===== src/rtl/result_collector_pkg.sv =====
// Shared types and widths for the result collector slice.
package result_collector_pkg;

    localparam int unsigned RESULT_W   = 32;
    localparam int unsigned DROP_CNT_W = 16;

    typedef logic [RESULT_W-1:0] result_t;

endpackage


===== src/rtl/sync_fifo_fwft.sv =====
// First-word-fall-through FIFO: storage, extended-bit pointers, full/empty and level.
module sync_fifo_fwft
    import result_collector_pkg::*;
#(
    parameter int unsigned DEPTH  = 8,
    parameter int unsigned DATA_W = RESULT_W
) (
    input  logic                    clk,
    input  logic                    rst,
    input  logic                    clr_i,
    input  logic                    push_i,
    input  logic                    pop_i,
    input  logic [DATA_W-1:0]       data_i,
    output logic [DATA_W-1:0]       data_o,
    output logic                    empty_o,
    output logic                    full_o,
    output logic [$clog2(DEPTH):0]  level_o
);

    localparam int unsigned AW      = $clog2(DEPTH);
    localparam logic [AW:0] PTR_ONE = {{AW{1'b0}}, 1'b1};

    logic [DATA_W-1:0] mem_q [DEPTH];
    logic [AW:0]       wr_q;
    logic [AW:0]       wr_d;
    logic [AW:0]       rd_q;
    logic [AW:0]       rd_d;

    always_comb begin
        wr_d = wr_q;
        rd_d = rd_q;
        if (clr_i) begin
            wr_d = '0;
            rd_d = '0;
        end else begin
            if (push_i) begin
                wr_d = wr_q + PTR_ONE;
            end
            if (pop_i) begin
                rd_d = rd_q + PTR_ONE;
            end
        end
    end

    always_ff @(posedge clk or posedge rst) begin
        if (rst) begin
            wr_q <= '0;
            rd_q <= '0;
        end else begin
            wr_q <= wr_d;
            rd_q <= rd_d;
        end
    end

    // Storage is not reset; the head is masked to zero while empty instead.
    always_ff @(posedge clk) begin
        if (push_i && !clr_i) begin
            mem_q[wr_q[AW-1:0]] <= data_i;
        end
    end

    assign empty_o = (wr_q == rd_q);
    assign full_o  = (wr_q[AW] != rd_q[AW]) && (wr_q[AW-1:0] == rd_q[AW-1:0]);
    assign level_o = wr_q - rd_q;
    assign data_o  = empty_o ? '0 : mem_q[rd_q[AW-1:0]];

endmodule


===== src/rtl/result_collector.sv =====
// Buffers unstallable datapath results for a valid/ready consumer, flags drops.
// Optional drop counter enabled by defining RESULT_COLLECTOR_DROP_CNT_EN.
module result_collector
    import result_collector_pkg::*;
#(
    parameter int unsigned DEPTH  = 8,
    parameter int unsigned DATA_W = RESULT_W
) (
    input  logic                    clk,
    input  logic                    rst,
    input  logic [DATA_W-1:0]       data_i,
    input  logic                    valid_i,
    input  logic                    clr_i,
    output logic [DATA_W-1:0]       data_o,
    output logic                    valid_o,
    input  logic                    ready_i,
    output logic [$clog2(DEPTH):0]  level_o,
    output logic                    ovf_o
`ifdef RESULT_COLLECTOR_DROP_CNT_EN
    ,
    output logic [DROP_CNT_W-1:0]   drop_cnt_o
`endif
);

    logic empty;
    logic full;
    logic push;
    logic pop;
    logic drop;

    // Clear wins over both handshakes; a full FIFO still accepts when popping.
    assign pop  = valid_o && ready_i && !clr_i;
    assign push = valid_i && (!full || pop) && !clr_i;
    assign drop = valid_i && full && !pop && !clr_i;

    assign valid_o = !empty;

    sync_fifo_fwft #(
        .DEPTH  (DEPTH),
        .DATA_W (DATA_W)
    ) u_fifo (
        .clk     (clk),
        .rst     (rst),
        .clr_i   (clr_i),
        .push_i  (push),
        .pop_i   (pop),
        .data_i  (data_i),
        .data_o  (data_o),
        .empty_o (empty),
        .full_o  (full),
        .level_o (level_o)
    );

`ifdef RESULT_COLLECTOR_DROP_CNT_EN
    logic [DROP_CNT_W-1:0] drop_cnt_q;
    logic [DROP_CNT_W-1:0] drop_cnt_d;

    always_comb begin
        drop_cnt_d = drop_cnt_q;
        if (clr_i) begin
            drop_cnt_d = '0;
        end else if (drop && (drop_cnt_q != '1)) begin
            drop_cnt_d = drop_cnt_q + {{(DROP_CNT_W-1){1'b0}}, 1'b1};
        end
    end

    always_ff @(posedge clk or posedge rst) begin
        if (rst) begin
            drop_cnt_q <= '0;
        end else begin
            drop_cnt_q <= drop_cnt_d;
        end
    end

    assign drop_cnt_o = drop_cnt_q;
    assign ovf_o      = (drop_cnt_q != '0);
`else
    logic ovf_q;
    logic ovf_d;

    always_comb begin
        ovf_d = ovf_q;
        if (clr_i) begin
            ovf_d = 1'b0;
        end else if (drop) begin
            ovf_d = 1'b1;
        end
    end

    always_ff @(posedge clk or posedge rst) begin
        if (rst) begin
            ovf_q <= 1'b0;
        end else begin
            ovf_q <= ovf_d;
        end
    end

    assign ovf_o = ovf_q;
`endif

endmodule


===== config.mk =====
export PLATFORM = asap7
export DESIGN_NAME = result_collector
export DESIGN_NICKNAME = d
export VERILOG_FILES = /design/src/rtl/result_collector_pkg.sv /design/src/rtl/sync_fifo_fwft.sv /design/src/rtl/result_collector.sv
export SDC_FILE = /design/constraint.sdc
export NUM_CORES = 1
export LEC_CHECK = 0
export ABC_AREA = 1
export BUFFER_PORTS_ARGS = -buffer_cell BUFx2_ASAP7_75t_R
export CORE_ASPECT_RATIO = 1.5
export CORE_MARGIN = 1
export CORE_UTILIZATION = 24
export CORNER = WC
export DETAILED_ROUTE_END_ITERATION = 8
export PLACE_DENSITY_LB_ADDON = 0.08
export SYNTH_ARGS = -nofsm -noshare
export SYNTH_HDL_FRONTEND = slang
export SYNTH_HIERARCHICAL = 1
export SYNTH_MINIMUM_KEEP_SIZE = 0
export SYNTH_SLANG_ARGS = --single-unit

===== constraint.sdc =====
# times in ps, capacitances in fF
create_clock -name clk -period 740 [get_ports clk]
set_clock_uncertainty 5 [all_clocks]
set_input_delay 74 -clock clk [delete_from_list [all_inputs] [get_ports clk]]
set_output_delay 74 -clock clk [all_outputs]
set_load 3 [all_outputs]

# Word level (Yosys, flattened, before mapping)
# Memories as Yosys holds them, arrays and structs flattened.
# Index checks and enable logic that the tools add are counted.
[classes] addsub=3 multipliers=0 div_mod_pow=0 order_cmp=0 n_eq_ne=3 shift=0 mux=9 bitwise=0 reduce_logical=17
[op_table] cell="$mux 32" n=1
[op_table] cell="$mux 4" n=4
[op_table] cell="$logic_and 1x1->1" n=9
[op_table] cell="$add 4x1->4 const B" n=2
[op_table] cell="$reduce_bool 2->1" n=3
[op_table] cell="$eq 4x4->1" n=1
[op_table] cell="$logic_not 1->1" n=4
[op_table] cell="$mux 1" n=4
[op_table] cell="$sub 4x4->4" n=1
[op_table] cell="$eq 3x3->1" n=1
[op_table] cell="$logic_or 1x1->1" n=1
[op_table] cell="$ne 1x1->1" n=1
[word_totals] ff_bits=9 latch_bits=0 ramBits=256 mem_bits_ro=0 in_bits=37 out_inout_bits=38 elab_cells=36 mem_count=1
[mem_list] memory="u_fifo.mem_q" words=8 word_bits=32 read_ports=1 rd_clocked_by_memory_dff=0 write_ports=1 line_no="sync_fifo_fwft.sv:23" source="logic [DATA_W-1:0] mem_q [DEPTH];"

# Longest topological paths before layout
[depth] ltp_word=10 depth_mapped=15

# By module
# Netlist, hierarchy kept.
[by_module_without_submodules] module="sync_fifo_fwft" n_inst=1 cells_per_inst=1713 area_per_inst_um2=212.708
[by_module_without_submodules] module="result_collector" n_inst=1 cells_per_inst=14 area_per_inst_um2=1.779

# Least setup slack after synthesis
# OpenSTA, ideal clock, no wires.
[synth_timing] kind="register -> register" startpoint="register u_fifo.wr_q[0]" endpoint="memory u_fifo/mem_q[7][22] in the netlist's numbering" setup_time_ps=29.8 arrival_ps=620.1 slack_ps=85.0 path_stages_with_launch=15 path_buffers=4 path_cell_list="DFFASRHQNx1 -> INVx1 -> NAND2x1 -> OAI21x1 -> NOR3x2 -> BUFx12f -> INVx4 -> NAND3x2 -> AOI21x1 -> NAND2x2 -> BUFx6f -> BUFx3 -> BUFx2 -> OR3x1 -> NAND2x1"
[synth_via] elab_chain_cells=10 word_cells_on_any_way=13
[synth_rtl] item="start, declared" line_no="sync_fifo_fwft.sv:24" source="logic [AW:0] wr_q;"
[synth_rtl] item="start signal, assigned" line_no="sync_fifo_fwft.sv:50" source="wr_q <= wr_d;"
[synth_rtl] item="$eq 4x4->1" line_no="sync_fifo_fwft.sv:62" source="assign empty_o = (wr_q == rd_q);"
[synth_rtl] item="named net empty" line_no="result_collector.sv:25" source="logic empty;"
[synth_rtl] item="$logic_not 1->1" line_no="result_collector.sv:36" source="assign valid_o = !empty;"
[synth_rtl] item="named net valid_o" line_no="result_collector.sv:15" source="output logic valid_o,"
[synth_rtl] item="$logic_and 1x1->1 (2 in a row)" line_no="result_collector.sv:32" source="assign pop = valid_o && ready_i && !clr_i;"
[synth_rtl] item="$logic_or 1x1->1" line_no="result_collector.sv:33" source="assign push = valid_i && (!full || pop) && !clr_i;"
[synth_rtl] item="$logic_and 1x1->1 (2 in a row)" line_no="result_collector.sv:33"
[synth_rtl] item="named net push" line_no="result_collector.sv:27" source="logic push;"
[synth_rtl] item="$logic_and 1x1->1" line_no="sync_fifo_fwft.sv:57" source="if (push_i && !clr_i) begin"
[synth_rtl] item="$mux 1" line_no="sync_fifo_fwft.sv:57"
[synth_rtl] item="$mux 1 (not written as such)" line_no="sync_fifo_fwft.sv:58" source="mem_q[wr_q[AW-1:0]] <= data_i;"
[synth_rtl] item="end, declared" line_no="sync_fifo_fwft.sv:23"
# The timed path passes the listed nets, and every way through them passes these cells.

# Worst setup path after layout
[layout_timing] startpoint="register u_fifo.rd_q[0]" endpoint="output data_o[24]"
[layout_via] elab_chain_cells=2 word_cells_on_any_way=3
[layout_rtl] item="start, declared" line_no="sync_fifo_fwft.sv:26" source="logic [AW:0] rd_q;"
[layout_rtl] item="start signal, assigned" line_no="sync_fifo_fwft.sv:51" source="rd_q <= rd_d;"
[layout_rtl] item="$mem_v2 8x32 or $eq 4x4->1 (tied branches)"
[layout_rtl] item="$mux 32 *" line_no="sync_fifo_fwft.sv:65" source="assign data_o = empty_o ? '0 : mem_q[rd_q[AW-1:0]];"
[layout_rtl] item="end, declared" line_no="result_collector.sv:14" source="output logic [DATA_W-1:0] data_o,"
# Mark *: on every way between the ends. The rest lies on a longest branch, timed or not.

==> out/metrics.yaml <==
status: "finished clean"
syn_area_sq_um: 214
rows: 135
crit_path_frequent_cell: "AOI21x1"
path_clk_slew_ps: 23
r2r_cells: 12
p_sw_share_pct: 30.4
min_path_cells: 3
die_h_microns: 38.6
place_congestion: 0.528
routedWlPerCell_microns: 2.65
syn_inst: 1727
r2r_start: "u_fifo/wr_q[0]"
fin_area_sq_um: 228
synth_cell_types: 33
cts_sinks: 265
required_ps: 661
cellPowerDensity_mw_per_mm2: 4270
drive_above_1_share_pct: 20.7
cp_slowest_cell: "DFFASRHQNx1"
final_cells: 2035
criticalPathCategory: "reg2out"
htreeDepth: 1
power_uw: 972
numPortBuffers: 74
synthFlopType: "DFFHQNx1"
min_to: "u_fifo/mem_q[4][21]"
ys_ff_latch: 265
tightest_slew_ps: 257
hold_class: "in2reg"
synth_top_area_share_pct: 34.8
p_clk_share_pct: 28.3
die_area_sq_mm: 0.00102
drt-m2-wl_microns: 2210
drv_slew: 0
viasPerCell: 6.70
yosysSeqAreaShare_pct: 36.4
crit_fanout: 62
die_width_microns: 26.4
initial_core_util_pct: 24.2
ir_worst_vdd_uv: 1500
vias: 13600
cp_cell_sequence: "BUFx4f -> BUFx10 -> OR2x2 -> AOI21x1 -> OAI21x1 -> AOI21x1 -> BUFx2"
n_fill_cell: 4069
m4_length_microns: 168
comb_power_share_pct: 26.3
grt_max_degree: 70
maxCapViolations: 0
cp-start-kind: "flip-flop"
min_period_ps: 736
grt_pass1_vias: 13100
core_sq_um: 888
r2r_end: "u_fifo/mem_q[2][15]"
drtIter0Drc: 193
dr_wl_m3_microns: 2930
power_frac_seq_pct: 45.4
ant_nets: 0
io_pins: 75
finalHoldViolCount: 0
critPathBufInv: 3
max_freq_mhz: 1360
relSlewSlack_pct: 19.8
synth.avg_cell_area_sq_um: 0.124
finalSetupTns_ps: 0
ys_top_cells_by_area: "DFFHQNx1 (35%), OAI21x1 (19%), NAND2x1 (7.5%)"
syn_to_final_growth_pct: 6.15
grt_overflow: 0
setup_viol: 0
end_kind: "output port"
worstHoldStart: "data_i[21]"
ys_async_sr_fraction_pct: 3.40
cp_slowest_stage_delay_ps: 111
antenna_cells: 0
place_hpwl_microns: 3290
post-route-period-util_pct: 99.5
finalNetCount: 1792
cts-buffers-inserted: 18
synth_top_cell_by_area: "DFFHQNx1"
cts_buffer_depth: 3
cp_top_family: "buffers and inverters"
place_inst: 1996
p_sw_uw: 295
cts_tree: "built"
drcViolationCount: 0
reg2reg_slack_ps: 65
routed_wl_microns: 5400
placed_cell_area_sq_um: 220
yosys_warnings: 33
power.leakage_nw: 2810
holdWs_ps: 17.5
power.internal_uw: 674
worstSkewPairLatency_ps: 126
worstPathArrival_ps: 657
grt_pass1_wl_microns: 7920
cts_root_buffer: "BUFx8"
drt_first_pass_iters: 3
grt_use_total_pct: 6.35
==> tightest hold or removal path, delay by kind of cell <==
kind	cells	cell delay (ps)
AOI/OAI and AO/OA	1	23
buffers and inverters	2	73
==> metal layers <==
metal	GRT usage (%)	up-vias	share of wire [%]
M4	0.784	70	3.1
M2	13.7	7733	41
M3	14.8	301	54
M7	0	-	0
M5	1.07	2	1.8
M6	0	0	0
M1	-	5527	-
==> registers in the layout, indices dropped and copies added, names as in the netlist <==
register,cells
ovf_o,1
u_fifo/mem_q,256
u_fifo/rd_q,4
u_fifo/wr_q,4
==> final cells by class <==
cell class              instances  area (sq um)  share of cell area [%]
flip-flops and latches        265          78.1                    34.3
inverters                     245          11.1                    4.86
multi-input cells            1085           112                    49.3
repair buffers                130          11.1                    4.87
tie cells                       9         0.394                   0.173
well taps                     270          7.87                    3.46
clock buffers                  31          7.01                    3.08
==> repair_timing <==
action                                 4_1_cts  5_1_grt
gates resized for setup                      9        5
hold buffers                                 6        0
setup endpoints to repair                   20       17
setup buffers                                0        2
pin swaps                                    0        0
endpoints found under the hold margin       13        0
==> kinds of logic (layout without fill, tap and decap cells) <==
family | after synthesis | in the layout | share of synthesized area, %
AOI/OAI and AO/OA | 497 | 497 | 26.2
DFF | 265 | 265 | 36.4
buffers and inverters | 375 | 406 | 11.3
and+or+nand+nor | 584 | 584 | 25.8
other | 2 | 9 | 0.0408
xor gates and xnor gates | 3 | 3 | 0.224
adders and majority gates | 1 | 1 | 0.0952
==> worst max-delay path by stage <==
| stage | start | endpoint | slack, ps | cells after the start |
|---|---|---|---|---|
| after floorplan | u_fifo/wr_q[0] | u_fifo/mem_q[7][22] | 85 | 14 |
| after global placement | u_fifo/rd_q[0] | data_o[23] | 83 | 7 |
| after detailed placement | u_fifo/rd_q[0] | data_o[23] | 79 | 7 |
| after CTS | u_fifo/rd_q[0] | data_o[23] | 6 | 7 |
| after global routing | u_fifo/rd_q[0] | data_o[18] | -1 | 7 |
| final | u_fifo/rd_q[0] | data_o[24] | 4 | 7 |
==> per-stage QoR <==
step	setup WS, ps	utilization (%)
after floorplan	85.0	-
after CTS	5.57	25.6
after global routing	-1.35	25.6
after detailed placement	78.8	24.7
final	3.54	25.6
after global placement	82.8	24.7
==> power groups by stage <==
| stage | combinational, mW | clock [mW] | sequential, mW |
|---|---|---|---|
| global placement | 0.258 | 0 | 0.452 |
| floorplan | 0.224 | 0 | 0.449 |
| CTS | 0.260 | 0.283 | 0.442 |
| finish | 0.255 | 0.275 | 0.441 |
| detailed placement | 0.259 | 0 | 0.452 |
| global route | 0.273 | 0.293 | 0.444 |
==> cells in the mapped netlist, types with 2 or more instances <==
| library cell | n |
|---|---|
| OAI21x1 | 355 |
| DFFASRHQNx1 | 9 |
| INVx4 | 3 |
| INVx3 | 2 |
| BUFx4f | 3 |
| DFFHQNx1 | 256 |
| INVx1 | 237 |
| BUFx12f | 9 |
| AO21x1 | 68 |
| OA21x2 | 3 |
| BUFx6f | 17 |
| AND2x2 | 100 |
| NAND2x1 | 183 |
| TIEHIx1 | 2 |
| OR2x2 | 33 |
| OR3x1 | 38 |
| BUFx2 | 63 |
| XNOR2x2 | 2 |
| INVx2 | 3 |
| NOR2x1 | 107 |
| BUFx3 | 32 |
| NAND2x2 | 51 |
| OR4x1 | 64 |
| BUFx4 | 5 |
| AOI21x1 | 69 |
| AND3x1 | 6 |
==> cells in the final DEF, fill, tap and decap left out, types with 4 or more instances in the layout <==
cell,n
OAI21x1,355
DFFHQNx1,256
INVx1,234
NAND2x1,183
NOR2x1,107
BUFx2,106
AND2x2,100
AOI21x1,69
AO21x1,68
OR4x1,64
NAND2x2,51
OR3x1,38
OR2x2,33
BUFx16f,16
DFFASRHQNx1,9
TIEHIx1,9
BUFx4f,8
BUFx3,8
BUFx5,7
BUFx6f,7
AND3x1,6
BUFx10,5
INVx2,4
(Power assumes the default switching activity.)
